--- src/rtl/ahb_sram_ctrl.sv ---
// ---------------------------------------------------------------------------------------------
// ahb_sram_ctrl
//
// AHB-Lite slave bridging to a 2^AWIDTH x 32-bit SRAM built from four byte-wide banks with
// combinational read data. Supports byte, halfword and word transfers. Misaligned or
// oversized transfers get the two-cycle ERROR response and never touch the SRAM.
//
// Build option:
//   AHB_SRAM_RDATA_REG_EN  defined   -> read data registered, one wait state per read (RWAIT)
//                          undefined -> read data passed through combinationally, no waits
//
// Ports:
//   clk, rst            clock and synchronous active-high reset
//   hsel_i .. hready_i  AHB-Lite slave-side request signals
//   hreadyout_o         slave ready (low during RWAIT and the first ERROR cycle)
//   hresp_o             0 = OKAY, 1 = ERROR
//   hrdata_o            read data, holds its value outside read data phases
//   sram_cen_o          per-lane chip enable, active-low
//   sram_wen_o          per-lane write enable, active-low
//   sram_addr_o         word address (haddr[AWIDTH+1:2]), holds when idle
//   sram_wdata_o        write data, lane n on bits [8n+7:8n]
//   sram_rdata_i        combinational read data from the banks
// ---------------------------------------------------------------------------------------------
module ahb_sram_ctrl #(
  parameter int unsigned AWIDTH = 13
) (
  input  logic              clk,
  input  logic              rst,
  // AHB-Lite slave side
  input  logic              hsel_i,
  input  logic [31:0]       haddr_i,
  input  logic [1:0]        htrans_i,
  input  logic              hwrite_i,
  input  logic [2:0]        hsize_i,
  input  logic [31:0]       hwdata_i,
  input  logic              hready_i,
  output logic              hreadyout_o,
  output logic              hresp_o,
  output logic [31:0]       hrdata_o,
  // SRAM side
  output logic [3:0]        sram_cen_o,
  output logic [3:0]        sram_wen_o,
  output logic [AWIDTH-1:0] sram_addr_o,
  output logic [31:0]       sram_wdata_o,
  input  logic [31:0]       sram_rdata_i
);

`ifdef AHB_SRAM_RDATA_REG_EN
  localparam bit RdataReg = 1'b1;
`else
  localparam bit RdataReg = 1'b0;
`endif

  typedef enum logic [2:0] {
    StIdle,
    StAccess,
    StRwait,
    StErr1,
    StErr2
  } state_e;

  state_e state_q, state_d;

  // Data-phase registers, loaded when an address phase is accepted.
  logic [AWIDTH+1:0] addr_q, addr_d;
  logic              hwrite_q, hwrite_d;
  logic [2:0]        hsize_q, hsize_d;

  logic [31:0]       hrdata_q;
  logic              start;
  logic              illegal;
  logic [3:0]        lane_mask;

  // Address bits above the SRAM range and htrans[0] (SEQ vs NONSEQ) carry no meaning here.
  logic unused_inputs;
  assign unused_inputs = ^{haddr_i[31:AWIDTH+2], htrans_i[0]};

  // ------------------------------------------------------------------------------------------
  // Address-phase decode
  // ------------------------------------------------------------------------------------------
  // hreadyout_o depends only on state_q, so it is safe to use here without a loop.
  assign start = hsel_i & htrans_i[1] & hready_i & hreadyout_o;

  assign illegal = (hsize_i > 3'd2)
                 | ((hsize_i == 3'd1) & haddr_i[0])
                 | ((hsize_i == 3'd2) & (haddr_i[1:0] != 2'b00));

  always_comb begin
    addr_d   = addr_q;
    hwrite_d = hwrite_q;
    hsize_d  = hsize_q;
    if (start) begin
      addr_d   = haddr_i[AWIDTH+1:0];
      hwrite_d = hwrite_i;
      hsize_d  = hsize_i;
    end
  end

  always_ff @(posedge clk) begin
    if (rst) begin
      addr_q   <= '0;
      hwrite_q <= 1'b0;
      hsize_q  <= 3'd0;
    end else begin
      addr_q   <= addr_d;
      hwrite_q <= hwrite_d;
      hsize_q  <= hsize_d;
    end
  end

  // ------------------------------------------------------------------------------------------
  // FSM: state register
  // ------------------------------------------------------------------------------------------
  always_ff @(posedge clk) begin
    if (rst) begin
      state_q <= StIdle;
    end else begin
      state_q <= state_d;
    end
  end

  // ------------------------------------------------------------------------------------------
  // FSM: next state
  // ------------------------------------------------------------------------------------------
  // StErr2 drives hreadyout high, so a pipelined address phase is taken there as well.
  always_comb begin
    state_d = state_q;
    unique case (state_q)
      StIdle, StAccess, StErr2: begin
        if (start) begin
          if (illegal) begin
            state_d = StErr1;
          end else if (!hwrite_i && RdataReg) begin
            state_d = StRwait;
          end else begin
            state_d = StAccess;
          end
        end else begin
          state_d = StIdle;
        end
      end
      StRwait: state_d = StAccess;
      StErr1:  state_d = StErr2;
      default: state_d = StIdle;
    endcase
  end

  // ------------------------------------------------------------------------------------------
  // Byte-lane mask from the registered size and low address bits
  // ------------------------------------------------------------------------------------------
  always_comb begin
    lane_mask = 4'h0;
    case (hsize_q)
      3'd0:    lane_mask = 4'b0001 << addr_q[1:0];
      3'd1:    lane_mask = addr_q[1] ? 4'b1100 : 4'b0011;
      3'd2:    lane_mask = 4'b1111;
      default: lane_mask = 4'h0;
    endcase
  end

  // ------------------------------------------------------------------------------------------
  // FSM: outputs
  // ------------------------------------------------------------------------------------------
  always_comb begin
    hreadyout_o = 1'b1;
    hresp_o     = 1'b0;
    sram_cen_o  = 4'hF;
    sram_wen_o  = 4'hF;
    unique case (state_q)
      StAccess: begin
        if (hwrite_q) begin
          sram_cen_o = ~lane_mask;
          sram_wen_o = ~lane_mask;
        end else if (!RdataReg) begin
          // With registered read data the SRAM was already read in StRwait.
          sram_cen_o = 4'h0;
        end
      end
      StRwait: begin
        hreadyout_o = 1'b0;
        sram_cen_o  = 4'h0;
      end
      StErr1: begin
        hreadyout_o = 1'b0;
        hresp_o     = 1'b1;
      end
      StErr2: begin
        hresp_o = 1'b1;
      end
      default: ;
    endcase
    // A reset arriving during a write data phase must not let the write commit at that edge.
    if (rst) begin
      sram_cen_o = 4'hF;
      sram_wen_o = 4'hF;
    end
  end

  assign sram_addr_o  = addr_q[AWIDTH+1:2];
  assign sram_wdata_o = hwdata_i;

  // ------------------------------------------------------------------------------------------
  // Read data path
  // ------------------------------------------------------------------------------------------
`ifdef AHB_SRAM_RDATA_REG_EN
  always_ff @(posedge clk) begin
    if (rst) begin
      hrdata_q <= 32'h0;
    end else if (state_q == StRwait) begin
      hrdata_q <= sram_rdata_i;
    end
  end

  assign hrdata_o = hrdata_q;
`else
  logic rd_phase;
  assign rd_phase = (state_q == StAccess) && !hwrite_q;

  // Capture the last read word so hrdata_o holds it once the data phase ends.
  always_ff @(posedge clk) begin
    if (rst) begin
      hrdata_q <= 32'h0;
    end else if (rd_phase) begin
      hrdata_q <= sram_rdata_i;
    end
  end

  assign hrdata_o = rd_phase ? sram_rdata_i : hrdata_q;
`endif

endmodule
--- config.mk ---
export PLATFORM = ihp-sg13g2
export DESIGN_NAME = ahb_sram_ctrl
export DESIGN_NICKNAME = d
export VERILOG_FILES = /design/src/rtl/ahb_sram_ctrl.sv
export SDC_FILE = /design/constraint.sdc
export NUM_CORES = 1
export LEC_CHECK = 0
export BUFFER_PORTS_ARGS = -buffer_cell sg13g2_buf_1
export CAP_MARGIN = 20
export CORE_UTILIZATION = 50
export CTS_BUF_LIST = sg13g2_buf_4
export CTS_CLUSTER_SIZE = 7
export DETAILED_ROUTE_END_ITERATION = 10
export GPL_TIMING_DRIVEN = 0
export HOLD_SLACK_MARGIN = 0.06
export PLACE_DENSITY = 0.83
export SLEW_MARGIN = 15
export SYNTH_ARGS = -nofsm -noshare
export SYNTH_HDL_FRONTEND = slang
export SYNTH_SLANG_ARGS = --single-unit
--- constraint.sdc ---
create_clock -name clk -period 3.15 [get_ports clk]
set_clock_uncertainty 0.05 [all_clocks]
set_input_delay 0.4725 -clock clk [delete_from_list [all_inputs] [get_ports clk]]
set_output_delay 0.4725 -clock clk [all_outputs]
set_load 0.05 [all_outputs]
--- ihp-sg13g2_excerpts/config.mk ---
# From ihp-sg13g2/config.mk (excerpt)
# A value set with ?= is a default, which the design's own settings replace.
export DONT_USE_CELLS += \
sg13g2_lgcp_1 \
sg13g2_sighold \
sg13g2_slgcp_1 \
sg13g2_dfrbp_2
export MIN_ROUTING_LAYER    ?= Metal2
export MAX_ROUTING_LAYER    ?= Metal5
--- ihp-sg13g2_excerpts/tech.lef ---
# From ihp-sg13g2/lef/sg13g2_tech.lef (excerpt)
LAYER Metal1
  TYPE ROUTING ;
  DIRECTION HORIZONTAL ;
  PITCH 0.42 ;
  WIDTH 0.16 ;
END Metal1
LAYER Metal2
  TYPE ROUTING ;
  DIRECTION VERTICAL ;
  PITCH 0.48 ;
  WIDTH 0.20 ;
END Metal2
LAYER Metal3
  TYPE ROUTING ;
  DIRECTION HORIZONTAL ;
  PITCH 0.42 ;
  WIDTH 0.20 ;
END Metal3
LAYER Metal4
  TYPE ROUTING ;
  DIRECTION VERTICAL ;
  PITCH 0.48 ;
  WIDTH 0.20 ;
END Metal4
LAYER Metal5
  TYPE ROUTING ;
  DIRECTION HORIZONTAL ;
  PITCH 0.42 ;
  WIDTH 0.20 ;
END Metal5
# From ihp-sg13g2/lef/sg13g2_stdcell.lef (excerpt)
SITE CoreSite
  CLASS CORE ;
  SIZE 0.48 BY 3.78 ;
END CoreSite
--- ihp-sg13g2_excerpts/setRC.tcl ---
# From ihp-sg13g2/setRC.tcl (excerpt)
# Resistance in kohm and capacitance in pF, per um of wire. Final timing uses extracted values instead.
set_layer_rc -layer Metal2 -resistance 2.53519E-03 -capacitance 1.69121E-04
set_layer_rc -layer Metal3 -resistance 1.54329E-03 -capacitance 1.82832E-04
set_layer_rc -layer Metal4 -resistance 6.31424E-04 -capacitance 1.66454E-04
set_layer_rc -layer Metal5 -resistance 6.84051E-04 -capacitance 8.57431E-05
set_wire_rc -signal -resistance 2.07259E-03 -capacitance 1.73072E-04
set_wire_rc -clock -resistance 2.48603E-03 -capacitance 1.44812E-04
--- ihp-sg13g2_excerpts/cells.lib ---
/* Excerpt of the cell library that the flow read, with its values unchanged. Cells: for some kinds
   of gate, the type with the most instances after synthesis (run 1). It also covers part of the
   worst setup path after layout (run 1). Delay tables are given for some arcs of that path, cut to
   the rows and columns near its slews and loads. Where several tables fit an arc's edges, the
   slowest sets its delay; tables that set no delay on this path are left out. Further tables are
   examples, with their first few index points only. Everything else is left out. */
/* ihp-sg13g2/lib/sg13g2_stdcell_typ_1p20V_25C.lib */
library (sg13g2_stdcell_typ_1p20V_25C) {
  delay_model : table_lookup;
  capacitive_load_unit (1,pf);
  leakage_power_unit : "1pW";
  time_unit : "1ns";
  voltage_unit : "1V";
  input_threshold_pct_fall : 50;
  input_threshold_pct_rise : 50;
  nom_temperature : 25;
  nom_voltage : 1.2;
  output_threshold_pct_fall : 50;
  output_threshold_pct_rise : 50;
  slew_lower_threshold_pct_fall : 20;
  slew_lower_threshold_pct_rise : 20;
  slew_upper_threshold_pct_fall : 80;
  slew_upper_threshold_pct_rise : 80;
  operating_conditions (sg13g2_stdcell_typ_1p20V_25C) {
    process : 1;
    temperature : 25;
    voltage : 1.2;
  }
  power_lut_template (POWER_7x7ds1) {
    variable_1 : input_transition_time;
    variable_2 : total_output_net_capacitance;
  }
  lu_table_template (TIMING_DELAY_7x7ds1) {
    variable_1 : input_net_transition;
    variable_2 : total_output_net_capacitance;
  }
  power_lut_template (passive_POWER_7x1ds1) {
    variable_1 : input_transition_time;
  }
  cell (sg13g2_a21o_1) {
    area : 12.7008;
    cell_leakage_power : 158.296;
    pin (X) {
      direction : "output";
      function : "((A1*A2)+B1)";
      max_capacitance : 0.3;
    }
    pin (A1) {
      direction : "input";
      capacitance : 0.00271758;
      rise_capacitance : 0.00270998;
      fall_capacitance : 0.00272519;
    }
    pin (A2) {
      direction : "input";
      capacitance : 0.00280734;
      rise_capacitance : 0.00285139;
      fall_capacitance : 0.00276328;
    }
    pin (B1) {
      direction : "input";
      capacitance : 0.00263163;
      rise_capacitance : 0.00269596;
      fall_capacitance : 0.00256731;
    }
  }
  cell (sg13g2_buf_1) {
    area : 7.2576;
    cell_leakage_power : 110.317;
    pin (X) {
      direction : "output";
      function : "A";
      max_capacitance : 0.3;
      timing () {
        related_pin : "A";
        timing_sense : positive_unate;
        timing_type : combinational;
        cell_rise (TIMING_DELAY_7x7ds1) {
          index_1 ("0.0186, 0.0966");
          index_2 ("0.039, 0.0648, 0.108, 0.18, 0.3");
          values ( \
            "0.158891, 0.230819, 0.350969, 0.551218, 0.884669", \
            "0.192875, 0.26469, 0.385024, 0.585176, 0.91895" \
          );
        }
      }
    }
    pin (A) {
      direction : "input";
      capacitance : 0.00226339;
      rise_capacitance : 0.00229273;
      fall_capacitance : 0.00223405;
    }
  }
  cell (sg13g2_dfrbpq_1) {
    area : 48.9888;
    cell_leakage_power : 510.516;
    pin (Q) {
      direction : "output";
      function : "IQ";
      max_capacitance : 0.3;
      timing () {
        related_pin : "CLK";
        timing_sense : non_unate;
        timing_type : rising_edge;
        cell_fall (TIMING_DELAY_7x7ds1) {
          index_1 ("0.0186, 0.0966");
          index_2 ("0.0234, 0.039");
          values ( \
            "0.209118, 0.243731", \
            "0.246853, 0.281603" \
          );
        }
      }
    }
    pin (CLK) {
      direction : "input";
      capacitance : 0.00276968;
      rise_capacitance : 0.00296935;
      fall_capacitance : 0.00253673;
      internal_power () {
        rise_power (passive_POWER_7x1ds1) {
          index_1 ("0.0186, 0.0966, 0.174");
          values ( \
            "0.0110468, 0.0106605, 0.0106869" \
          );
        }
      }
    }
    pin (D) {
      direction : "input";
      capacitance : 0.00141962;
      rise_capacitance : 0.00140953;
      fall_capacitance : 0.00142972;
    }
    pin (RESET_B) {
      direction : "input";
      capacitance : 0.00508666;
      rise_capacitance : 0.00509659;
      fall_capacitance : 0.00507838;
    }
    ff (IQ,IQN) {
      clear : "RESET_B'";
      clocked_on : "CLK";
      next_state : "D";
    }
  }
  cell (sg13g2_mux2_1) {
    area : 18.144;
    cell_leakage_power : 246.339;
    pin (X) {
      direction : "output";
      function : "(!S*A0)+(S*A1)";
      max_capacitance : 0.3;
      timing () {
        related_pin : "S";
        timing_sense : negative_unate;
        timing_type : combinational;
        when : "(A0 * !A1)";
        cell_fall (TIMING_DELAY_7x7ds1) {
          index_1 ("0.0966, 0.174, 0.3294");
          index_2 ("0.001, 0.0234");
          values ( \
            "0.171992, 0.237997", \
            "0.193266, 0.259153", \
            "0.223782, 0.289763" \
          );
        }
      }
      internal_power () {
        related_pin : "S";
        rise_power (POWER_7x7ds1) {
          index_1 ("0.0186, 0.0966, 0.174");
          index_2 ("0.001, 0.0234, 0.039");
          values ( \
            "0.00907677, 0.00945737, 0.00948487", \
            "0.00898543, 0.00934673, 0.00940513", \
            "0.00895423, 0.00924473, 0.00930633" \
          );
        }
      }
    }
    pin (A0) {
      direction : "input";
      capacitance : 0.00278055;
      rise_capacitance : 0.00282301;
      fall_capacitance : 0.00273808;
    }
    pin (A1) {
      direction : "input";
      capacitance : 0.00288461;
      rise_capacitance : 0.0029269;
      fall_capacitance : 0.00284232;
    }
    pin (S) {
      direction : "input";
      capacitance : 0.00505031;
      rise_capacitance : 0.00509659;
      fall_capacitance : 0.00500403;
    }
  }
  cell (sg13g2_nor2b_1) {
    area : 9.072;
    cell_leakage_power : 130.258;
    pin (Y) {
      direction : "output";
      function : "!(A+!B_N)";
      max_capacitance : 0.3;
    }
    pin (A) {
      direction : "input";
      capacitance : 0.00292348;
      rise_capacitance : 0.00299738;
      fall_capacitance : 0.00284958;
    }
    pin (B_N) {
      direction : "input";
      capacitance : 0.00226593;
      rise_capacitance : 0.00229613;
      fall_capacitance : 0.00223574;
    }
  }
  cell (sg13g2_nor3_2) {
    area : 16.3296;
    pin (Y) {
      direction : "output";
      function : "!(A+B+C)";
      max_capacitance : 0.6;
      timing () {
        related_pin : "C";
        timing_sense : negative_unate;
        timing_type : combinational;
        cell_rise (TIMING_DELAY_7x7ds1) {
          index_1 ("0.0186, 0.0966, 0.174");
          index_2 ("0.001, 0.0468");
          values ( \
            "0.0462979, 0.253526", \
            "0.0695274, 0.282839", \
            "0.0837911, 0.313448" \
          );
        }
      }
    }
    pin (A) {
      direction : "input";
      capacitance : 0.00575969;
      rise_capacitance : 0.00569391;
      fall_capacitance : 0.00582547;
    }
    pin (B) {
      direction : "input";
      capacitance : 0.0057518;
      rise_capacitance : 0.00575015;
      fall_capacitance : 0.00575344;
    }
    pin (C) {
      direction : "input";
      capacitance : 0.00557185;
      rise_capacitance : 0.00574315;
      fall_capacitance : 0.00540054;
    }
  }
}
Word level (Yosys, flattened, before mapping)
Cells that the tools add are included.

Output and inout bits: 87. Logic and storage cells: 45. Flip-flop bits (word level): 54. Input bits: 106.

Shifts and indexed selects: 1. Bitwise gates (word level): 8. Equality and inequality tests: 8. Reduce and logical (&&, ||, !) cells: 8. Muxes and demuxes: 14. $lt $le $gt $ge: 1.

Operators by type and width (count): 32-bit two-way mux (1); 4-bit two-way mux (6); 3-bit by 2-bit equality test with 1-bit output, second input constant (4); 4-bit one-hot mux with 3 select lines (1); 3-bit by 1-bit equality test with 1-bit output, second input constant (3); 3-bit one-hot mux with 3 select lines (1); 4-bit one-hot mux with 2 select lines (1); 3-bit zero test (2); 1-bit AND (5); 4-bit inverter (1); 2-bit OR reduction (2); 1-bit by 2-bit << shifter with 4-bit output, first input constant (1); 3-bit equality test, second input constant (1); 3-bit by 2-bit > comparator with 1-bit output, second input constant (1); 3-bit two-way mux (1); 3-bit OR reduction (1); 1-bit two-way mux (2); 2-bit two-way mux (1); 1-bit OR (2); 2-bit nonzero test (1); 1-bit logical AND (1); 1-bit zero test (1).

Logic depth before layout (Yosys ltp)
Gate-level depths: netlist (run 1).

Depth in word-level cells: 7. Depth in mapped cells: 5. Mapped depth without buffers: 3.

Worst setup path before layout (run 1)
No wires, ideal clock.

Path type: input -> output. Start: input port rst. End: output port sram_wen_o[0]. Data arrival time: 1.316 ns. Stages on the path: 4. Path buffers: 2. Slack: 1.312 ns. Required time: 2.627 ns. Path through: buf_8 > buf_16 > nor4_2 > nand3_1.

Longest elaborated chain between the ends: 1.

Ends and longest elaborated chain: start: declaration (line 28) `input logic rst,`; 4-bit two-way mux (line 193) `if (rst) begin`; end: declaration (line 42) `output logic [3:0] sram_wen_o,`.

Every way passes these cells.

Worst setup path in the final report (run 1)
Start: register state_q[1]. End: output port hrdata_o[10].

Longest elaborated chain between the ends: 3.

Ends and longest elaborated chain: start: declaration (line 62) `state_e state_q, state_d;`; start signal: assignment (line 116) `state_q <= StIdle;`; start signal: assignment (line 118) `state_q <= state_d;`; 3-bit by 1-bit equality test with 1-bit output (line 217) `assign rd_phase = (state_q == StAccess) && !hwrite_q;`; 1-bit logical AND (line 217); 32-bit two-way mux; end: declaration (line 39) `output logic [31:0] hrdata_o,`.

Every way passes these cells.

Cells and area after synthesis (run 1), for the excerpt's cell types
Instances and area: nor2b_1 (count 100, area of all instances 907.2 um2); mux2_1 (count 83, area of all instances 1506.0 um2); buf_1 (count 55, area of all instances 399.2 um2); dfrbpq_1 (count 54, area of all instances 2645.4 um2); a21o_1 (count 6, area of all instances 76.2 um2); nor3_2 (count 1, area of all instances 16.3 um2); types not in the excerpt (17) (count 47, area of all instances 749.2 um2); total (count 346, area of all instances 6299.4 um2).

Cell delays on the worst setup path of the routed design (run 1)
Loads are pin plus wire capacitance. Wire resistance can move a delay away from a plain table lookup.

Path type: register -> output. Clock arrival at the launching flip-flop: 0.2285 ns.

Arc by arc: dfrbpq_1 (pins CLK to Q, transitions rise to fall, input wire delay 0.0000 ns, input slew 0.0470 ns, fanout 7, load 0.0296 pF, cell delay 0.2364 ns); nand2b_2 (pins A_N to Y, transitions fall to fall, input wire delay 0.0003 ns, input slew 0.0963 ns, fanout 3, load 0.0190 pF, cell delay 0.1630 ns); nor3_2 (pins C to Y, transitions fall to rise, input wire delay 0.0001 ns, input slew 0.0843 ns, fanout 1, load 0.0098 pF, cell delay 0.1066 ns); buf_8 (pins A to X, transitions rise to rise, input wire delay 0.0001 ns, input slew 0.1030 ns, fanout 3, load 0.0211 pF, cell delay 0.1036 ns); buf_1 (pins A to X, transitions rise to rise, input wire delay 0.0001 ns, input slew 0.0275 ns, fanout 8, load 0.1293 pF, cell delay 0.4134 ns); buf_16 (pins A to X, transitions rise to rise, input wire delay 0.0012 ns, input slew 0.5261 ns, fanout 3, load 0.0219 pF, cell delay 0.1892 ns); buf_1 (pins A to X, transitions rise to rise, input wire delay 0.0004 ns, input slew 0.0421 ns, fanout 8, load 0.0542 pF, cell delay 0.2110 ns); mux2_1 (pins S to X, transitions rise to fall, input wire delay 0.0008 ns, input slew 0.2253 ns, fanout 1, load 0.0055 pF, cell delay 0.2166 ns); buf_1 (pins A to X, transitions fall to fall, input wire delay 0.0000 ns, input slew 0.0415 ns, fanout 1, load 0.0532 pF, cell delay 0.1840 ns).

Data arrival time: 2.0563 ns. Required time: 2.6275 ns. Slack: 0.5712 ns.

==> results of run 1 <==
==> cell type report <==
type	instances	area [sq um]
multi-input combinational	220	2809
clock inverter	2	10.89
buffer	66	811.0
fill	647	4266
timing repair buffer	161	1168
inverter	5	27.22
clock buffer	9	130.6
tie	54	391.9
sequential	54	2645
==> synth_stat cells (all sizes together) (2+ instances only) <==
cell type  number  area [sq um]
nor4            3         43.55
dfrbpq         54          2645
nor3            2         25.40
mux2           83          1506
a22oi           5         54.24
nor2            6         47.17
inv             5         27.22
buf            66         811.0
nand3           5         45.36
nor2b         101         919.9
a21o            6         76.20
o21ai           4         36.29
nand2b          3         32.66
==> path summary, 6_finish.rpt <==
check / startpoint / end / slack (ns) / cells after the start
setup reg to reg: state_q[1] / hrdata_q[13] / 1.32 / 7
hold / removal: state_q[1] / state_q[1] / 0.31 / 1
setup / recovery: state_q[1] / hrdata_o[10] / 0.57 / 8
hold reg to reg: state_q[1] / state_q[1] / 0.31 / 1
==> cells in the final DEF (no fill, tap or decap) <==
master    instances
buf_4             9
nor2b_1         100
nand2b_1          2
buf_16            7
a21o_1            6
nor2_1            5
nor4_2            1
buf_1           216
dfrbpq_1         54
nor2_2            1
o21ai_1           4
a21oi_1           1
nand2b_2          1
nand3_1           5
a22oi_1           5
tiehi            54
nor3_1            1
mux2_1           83
nor2b_2           1
nor4_1            2
or3_1             1
buf_8             4
inv_1             7
nor3_2            1
==> where the power goes <==
part / total, mW / internal [mW] / switching [mW]
Sequential: 0.967 / 0.958 / 0.00955
Clock: 0.253 / 0.107 / 0.146
Combinational: 0.323 / 0.136 / 0.187
Total: 1.54 / 1.20 / 0.342
==> flip-flops by register name, summed over array words and instances, names as in the netlist <==
| name | flops |
|---|---|
| hsize_q | 3 |
| hrdata_q | 32 |
| addr_q | 15 |
| state_q | 3 |
| hwrite_q | 1 |
==> kinds of logic (layout without fill, tap and decap cells) <==
| group | Yosys count | count (layout) | synth area share [%] |
|---|---|---|---|
| AND/OR/NAND/NOR | 121 | 121 | 17.89 |
| multiplexers | 83 | 83 | 23.91 |
| buffers and inverters | 71 | 243 | 13.31 |
| flip-flops | 54 | 54 | 41.99 |
| AO/OA/AOI/OAI | 16 | 16 | 2.791 |
| other | 1 | 54 | 0.1152 |
==> per-layer routing <==
| metal | global-route usage, % | up-vias | part of all wire, % | routed length [microns] |
|---|---|---|---|---|
| Metal5 | 0 | - | 0 | 0 |
| Metal4 | 0 | 0 | 0.90 | 122 |
| Metal3 | 12.77 | 23 | 42 | 5726 |
| Metal2 | 22.51 | 1174 | 57 | 7781 |
| Metal1 | - | 1542 | - | - |
==> summary.md, run 1 <==
| Metric | Value |
|---|---|
| Maximum root-to-sink buffer count | 2 |
| Post-Synthesis Cells | 346 |
| Synth warn | 1 |
| DR WL/cell | 23.87 microns |
| Fin nets | 677 |
| Final Hold Violating Endpoints | 0 |
| Setup_tns | 0 ns |
| # hold bufs at CTS | 0 |
| Crit path DAT | 2.06 ns |
| Fin Hold WS | 0.3088 ns |
| Layout cell share with drive strength beyond 1 | 4.378% |
| Clk Latency, worst-skew pair | 0.23 ns |
| Tcrit/Tclk final | 81.87% |
| Mean area per synthesized cell | 18.21 sq um |
| Pre-antenna DRT Iters | 4 |
| Vias in the first global route | 2993 |
| Worst-Margin Slew | 0.5261 ns |
| CTS resizes | 0 |
| GRT Util Overall | 8.529% |
| Worst-path cell chain | nand2b_2, nor3_2, buf_8, buf_1, buf_16, buf_1, mux2_1, buf_1 |
| Layout area overhead | 26.90% |
| Normalized max-slew margin | 79.02% |
| Largest net degree at the start of global routing | 9 |
| Post-DRT Antenna Nets | 0 |
| Total power | 1.543 mW |
| Initial antenna violation count | 0 |
| Row cnt | 29 |
| First-pass GRT wire length | 20.96 mm |
| Initial core utilization | 51.38% |
| Setup CP Type | flip-flop to output pin |
| Die Area | 21680 sq um |
| CTS Buf Count | 9 |
| Final non-filler cell area | 7994 sq um |
| CORE AREA | 12260 sq um |
| Via total after detailed routing | 2739 |
| Critical Path Max Stage Delay | 0.41 ns |
| CP max FO | 8 |
| CTS tree | done |
| Clock Pin Slew Worst Setup and Hold Paths | 0.05 ns |
| CTS root buf | buf_4 |
| Post-Syn Area | 6300 sq um |
| HPWL Detailed | 11.52 mm |
| PwrDens | 193.0 nW/um^2 |
| CTS H-tree lvls | 3 |
| CP bufs+invs | 5 |
| Top Ports | 193 |
| Post-place setup slack | 0.8103 ns |
| Fmax | 0.3878 GHz |
| DIE HEIGHT | 147.2 microns |
| Flops & latches, synth | 54 |
| Tapcells | 0 |
| Unique masters post-synth | 23 |
| Setup bufs post-CTS | 0 |
| Clock Sinks | 54 |
| Total gr overflow | 0 |
| Fin. max-slew vios | 0 |
| Critical Path Most Common Cell | buf_1 |
| Final worst setup slack | 0.5712 ns |
| CP max-delay cell | buf_1 |
| IO buf count | 141 |
| Critical Path RT | 2.63 ns |
| DRC viols | 0 |
| Worst setup EP type | output pin |
| Final wirelength | 13.63 mm |
| Worst min-delay path class | flip-flop to flip-flop |
| Fin util | 65.21% |
| Die width | 147.2 microns |
| Drt first-iter violations | 99 |
| Post-synth top flop | dfrbpq_1 |
| Pleak | 310.4 nW |
| Critical path launch point type | flip-flop |
| Number of placed instances, taps included | 560 |
| Top Family by Delay on Critical Path | buffers and inverters |
| Status | finished, final reports clean |
| RSZ-0062 raised after global routing | no |
| ANT cells | 0 |
| Post-synthesis sequential area ratio | 41.99% |
| VDD IR max | 0.001555 V |
| Vias/cell | 4.797 |
| DP Area | 7853 sq um |
| Max-cap violation count | 0 |
| Final setup viols | 0 |
| Gp weighted congestion | 0.5628 |
| Post-Layout Cell Count | 571 |
| Max-fanout violation count | 0 |
| Time the worst path needs with I/O delays and setup | 2.579 ns |
(Power assumes the default switching activity.)
==> run 2: changes to the inputs <==
Settings changed: ABC_AREA set to 1, CORE_UTILIZATION 50 to 42, PLACE_DENSITY 0.83 to 0.77.
Clock period 3.15 ns to 2.2 ns, I/O delays scaled along.
==> run 2 against run 1 <==
Compared with the run above: worst setup slack lost 0.36 ns; critical path depth grew 2; sequential cell count unchanged; worst hold slack got worse by 0.079 ns; core utilization down 8.0 points; sequential power rose by 44%; clock-buffer cell count unchanged; critical path type unchanged; critical endpoint is now hrdata_o[30]; largest cell class is now flip-flops and latches; highest routed layer unchanged.
==> summary.md, run 2 <==
| Metric | Value |
|---|---|
| Unique masters post-synth | 22 |
| Fin Hold WS | 0.2295 ns |
| Final non-filler cell area | 7045 sq um |
| DRC viols | 0 |
| First-pass GRT wire length | 18.01 mm |
| Number of placed instances, taps included | 571 |
| Uppermost routed layer | Metal4 |
| Largest cells by area after synthesis | dfrbpq_1 49%, nor2_1 9.9%, nand2b_2 7.6% |
| Mean area per synthesized cell | 14.86 sq um |
| Critical Path RT | 1.82 ns |
| Mux share of post-synthesis cell area | 0% |
| Crit path DAT | 1.61 ns |
| Critical Path Max Stage Delay | 0.22 ns |
| Fillers | 705 |
| Clk network pwr share | 16.9% |
| P_sw | 482.0 uW |
| Worst setup EP type | output pin |
| Flops & latches, synth | 54 |
| VDD IR max | 0.003731 V |
| Max-fanout violation count | 0 |
| Worst-path cell chain | inv_4, nor3_2, nand2_2, buf_8, buf_2, buf_8, buf_1, o21ai_1, inv_1, buf_1 |
| Top Ports | 193 |
| Register area | 2645 sq um |
| Final Hold Violating Endpoints | 0 |
| Tcrit/Tclk final | 90.50% |
| Largest register FFs | 32 |
| DIE HEIGHT | 147.9 microns |
| Post-Layout Cell Count | 583 |
| Sequential share of power | 65.2% |
| Fin nets | 689 |
| Most common cell after layout, fill and taps aside | buf_1 |
| Gp weighted congestion | 0.5797 |
| ANT cells | 0 |
| Drt first-iter violations | 92 |
| Row cnt | 29 |
| Fmax | 0.5023 GHz |
| Post-DRT Antenna Nets | 0 |
| Final worst setup slack | 0.2091 ns |
| Worst min-delay path class | primary input to flip-flop |
| Die width | 147.9 microns |
| DP Area | 6882 sq um |
| Vias in the first global route | 2717 |
| Critical path launch point type | flip-flop |
| Largest area contributor in the netlist | dfrbpq_1 |
| CORE AREA | 12310 sq um |
| Final wirelength | 11.74 mm |
| Top cells by count, synth | 73 x nor2_1, 54 x dfrbpq_1, 52 x buf_1 |
| Max-cap violation count | 0 |
| Synth warn | 1 |
| Post-synthesis xor/xnor area fraction | 0% |
| Initial core utilization | 43.46% |
| PwrDens | 302.2 nW/um^2 |
| HPWL Detailed | 10.25 mm |
| Tapcells | 0 |
| Layout cell share with drive strength beyond 1 | 10.12% |
| Area share of the largest cell type after synthesis | 49.44% |
| CTS H-tree lvls | 3 |
| Clock Sinks | 54 |
| Switching Fraction | 22.64% |
| Gate power share | 17.9% |
| Internal | 1.647 mW |
| Post-synth top flop | dfrbpq_1 |
| Initial antenna violation count | 0 |
| Normalized max-slew margin | 89.13% |
| Time the worst path needs with I/O delays and setup | 1.991 ns |
| DR WL/cell | 20.13 microns |
| Simple-gate portion of the synthesized area | 27.67% |
| Most frequent cells in the layout | 203 x buf_1, 73 x nor2_1, 54 x dfrbpq_1, 54 x tiehi, 44 x inv_1 |
| Fin. max-slew vios | 0 |
| Fin util | 57.22% |
| Post-synthesis compound-gate area fraction | 6.443% |
| Total gr overflow | 0 |
| GRT Util Overall | 7.277% |
| Via total after detailed routing | 2600 |
| WL Metal2 | 7.088 mm |
| Post-Syn Area | 5351 sq um |
| Pleak | 363.0 nW |
| CTS tree | done |
| CTS root buf | buf_4 |
| CP max FO | 8 |
| CTS Buf Count | 9 |
| Clock Pin Slew Worst Setup and Hold Paths | 0.05 ns |
| Post-place setup slack | 0.1739 ns |
| Vias/cell | 4.460 |
| Biggest regs | hrdata_q (32), addr_q (15) |
| Layout area overhead | 31.67% |
| Top-count cell post-synth | nor2_1 |
| Post-Synthesis Cells | 360 |
| CP max-delay cell | dfrbpq_1 |
| Status | finished, final reports clean |
| # hold bufs at CTS | 0 |
| Worst-Margin Slew | 0.2725 ns |
| Clk Latency, worst-skew pair | 0.23 ns |
| Final setup viols | 0 |
| Pre-antenna DRT Iters | 4 |
| Metal4 routed WL | 135 microns |
| Setup_tns | 0 ns |
| IO buf count | 141 |
| RSZ-0062 raised after global routing | no |
| Area of the multi-input gates | 1825 sq um |
| DR WL Metal3 | 4.511 mm |
| Die Area | 21870 sq um |
| Most flops, register | hrdata_q |
| Total power | 2.129 mW |
| Largest net degree at the start of global routing | 9 |
| Post-synthesis sequential area ratio | 49.44% |
| Setup CP Type | flip-flop to output pin |
| Largest family of logic cells by synthesized area | simple AND/OR/NAND/NOR gates |
| Maximum root-to-sink buffer count | 2 |
[run 2: final cells by class]
class / count / area share [%]
Sequential cell: 54 / 37.55
Inverter: 44 / 3.502
Tie cell: 54 / 5.563
Multi-Input combinational cell: 200 / 25.91
Clock inverter: 2 / 0.1545
Buffer: 61 / 8.885
Clock buffer: 9 / 1.854
Timing Repair Buffer: 159 / 16.59
[run 2: logic make-up (layout without fill, tap and decap cells)]
logic type / Yosys count / count (layout)
buf+inv: 105 / 275
compound gates: 38 / 38
flops: 54 / 54
other cells: 1 / 54
simple gates: 162 / 162
[run 2: final timing paths]
check	depth (start not counted)	start	end	slack (ns)
hold / removal	3	haddr_i[13]	addr_q[13]	0.23
setup / recovery	10	state_q[0]	hrdata_o[30]	0.21
hold reg to reg	2	addr_q[13]	addr_q[13]	0.26
setup reg to reg	9	state_q[0]	hrdata_q[11]	0.83
[run 2: worst max-delay path: cells and delay by family, from the launching register on]
family | cells | cell delay (ns)
buffers and inverters | 7 | 0.81
DFF | 1 | 0.22
and+or+nand+nor | 2 | 0.19
AOI/OAI and AO/OA | 1 | 0.16
[run 2: per-layer routing]
metal | up-vias | global-route usage, %
Metal3 | 31 | 10.29
Metal2 | 1065 | 19.98
Metal1 | 1504 | -
Metal4 | 0 | 0
Metal5 | - | 0
[run 2: power groups by stage]
stage	Sequential [mW]	Combinational [mW]	Clock (mW)
6_report	1.39	0.382	0.359
5_1_grt	1.39	0.413	0.414
4_1_cts	1.39	0.382	0.375
3_5_place_dp	1.41	0.381	0
3_3_place_gp	1.41	0.369	0
2_1_floorplan	1.40	0.282	0
[run 2: what timing repair did]
item | CTS | global route
setup endpoints to repair | 20 | 23
resized for setup | 1 | 7
gates cloned | 0 | 0
pin swaps | 0 | 1
setup buffers | 0 | 1
==> run 3: changes to the inputs <==
Settings changed: PLACE_DENSITY 0.77 to 0.79.
==> run 3 against run 2 <==
Compared with the run above: clock-buffer cell count is the same; cell area grew 0.10%; total power shrank 0.17%; sequential cell count is the same; die area is the same; clock power shrank 2%; fmax shrank 1.6%; non-clock buffer count grew 1; final cell count grew 0.17%.
==> summary.md, run 3 (synthesized netlist as in run 2, its figures left out) <==
| Metric | Value |
|---|---|
| Clock Pin Slew Worst Setup and Hold Paths | 0.05 ns |
| DRC viols | 0 |
| FF-to-FF setup slack | 0.77 ns |
| Area of the multi-input gates | 1825 sq um |
| Maximum root-to-sink buffer count | 2 |
| Tcrit/Tclk final | 91.95% |
| Initial antenna violation count | 0 |
| VDD IR max | 0.003894 V |
| ANT cells | 0 |
| WL Metal2 | 7.216 mm |
| Drt first-iter violations | 116 |
| Vias/cell | 4.474 |
| Post-DRT Antenna Nets | 0 |
| # hold bufs at CTS | 0 |
| Final setup viols | 0 |
| Row cnt | 29 |
| Critical Path RT | 1.82 ns |
| DR WL/cell | 20.31 microns |
| GRT Util Overall | 7.346% |
| Normalized max-slew margin | 89.73% |
| CORE AREA | 12310 sq um |
| Clock Sinks | 54 |
| Vias in the first global route | 2630 |
| DIE HEIGHT | 147.9 microns |
| Pre-antenna DRT Iters | 4 |
| Final Hold Violating Endpoints | 0 |
| Final wirelength | 11.86 mm |
| Most frequent cells in the layout | 204 x buf_1, 73 x nor2_1, 54 x dfrbpq_1, 54 x tiehi, 44 x inv_1 |
| Via total after detailed routing | 2613 |
| Fin nets | 690 |
| Setup_tns | 0 ns |
| Critical Path Most Common Cell | buf_1 |
| Critical path launch point type | flip-flop |
| Largest net degree at the start of global routing | 9 |
| RSZ-0062 raised after global routing | no |
| Register area | 2645 sq um |
| Worst setup EP type | output pin |
| Top Ports | 193 |
| Worst-Margin Slew | 0.2574 ns |
| Total power | 2.125 mW |
| CTS tree | done |
| Max-fanout violation count | 0 |
| Biggest regs | hrdata_q (32), addr_q (15) |
| Time the worst path needs with I/O delays and setup | 2.023 ns |
| Setup CP Type | flip-flop to output pin |
| IO buf count | 141 |
| Fin Hold WS | 0.2321 ns |
| Largest register FFs | 32 |
| Max-cap violation count | 0 |
| PwrDens | 301.4 nW/um^2 |
| CP max-delay cell | dfrbpq_1 |
| Metal4 routed WL | 138 microns |
| Fillers | 710 |
| DR WL Metal3 | 4.506 mm |
| Pleak | 363.1 nW |
| Most common cell after layout, fill and taps aside | buf_1 |
| Worst-path cell chain | inv_4, nor3_2, nand2_2, buf_8, buf_2, buf_16, buf_1, nand2b_2, o21ai_1, inv_1, buf_1 |
| CTS root buf | buf_4 |
| Layout area overhead | 31.81% |
| Worst min-delay path class | primary input to flip-flop |
| Die Area | 21870 sq um |
| Critical Path Max Stage Delay | 0.22 ns |
| Clk Latency, worst-skew pair | 0.22 ns |
| Initial core utilization | 43.46% |
| Tapcells | 0 |
| Crit path DAT | 1.64 ns |
| Fin. max-slew vios | 0 |
| Die width | 147.9 microns |
| CP max FO | 8 |
| CTS Buf Count | 9 |
| Total gr overflow | 0 |
| Gp weighted congestion | 0.5647 |
| First-pass GRT wire length | 18.12 mm |
| Fmax | 0.4943 GHz |
| CTS H-tree lvls | 3 |
| Status | finished, final reports clean |
| HPWL Detailed | 10.36 mm |
| Most flops, register | hrdata_q |
| Layout cell share with drive strength beyond 1 | 10.10% |
-- run 3: stage by stage --
| stage | area, sq um | std cells | utilization (%) | setup slack [ns] |
|---|---|---|---|---|
| floorplan | 5735 | 413 | - | 0.7554 |
| global placement | 6759 | 554 | 54.89 | 0.7267 |
| detailed placement | 6882 | 571 | 55.89 | 0.1346 |
| CTS | 7025 | 582 | 57.06 | 0.0005697 |
| global route | 7053 | 584 | 57.28 | 0.05669 |
| finish | 7053 | 584 | 57.28 | 0.1771 |
-- run 3: worst max-delay path: cells and delay by family, from the launching register on --
family	cells	cell delay [ns]
buffers and inverters	7	0.87
and+or+nand+nor	3	0.24
DFF	1	0.22
AOI/OAI and AO/OA	1	0.08
-- run 3: layout make-up --
cell class,instances,area share [%]
Buffer,61,8.876
Clock buffer,9,1.852
Clock inverter,2,0.1544
Inverter,44,3.499
Multi-Input combinational cell,200,25.88
Sequential cell,54,37.51
Tie cell,54,5.557
Timing Repair Buffer,160,16.67
-- run 3: power breakdown --
group	switching, mW	internal, mW
Sequential	0.0103	1.38
Combinational	0.268	0.116
Clock	0.199	0.154
-- run 3: final timing paths --
check | startpoint | end | depth (start not counted)
max reg2reg | state_q[0] | hrdata_q[0] | 10
max | state_q[0] | hrdata_o[11] | 11
min | haddr_i[11] | addr_q[11] | 3
min reg2reg | addr_q[6] | addr_q[6] | 2
-- run 3: timing repair --
item	in CTS	in global routing
pin swaps	0	2
resized for setup	1	7
setup buffers	0	2
endpoints found under the hold margin	0	0
endpoints found under the setup margin	28	28
-- run 3: routing by layer --
layer | vias to the layer above | part of all wire [%] | global-route usage, %
Metal1 | 1510 | - | -
Metal2 | 1075 | 61 | 20.51
Metal3 | 28 | 38 | 10.13
Metal4 | 0 | 1.2 | 0
Metal5 | - | 0 | 0
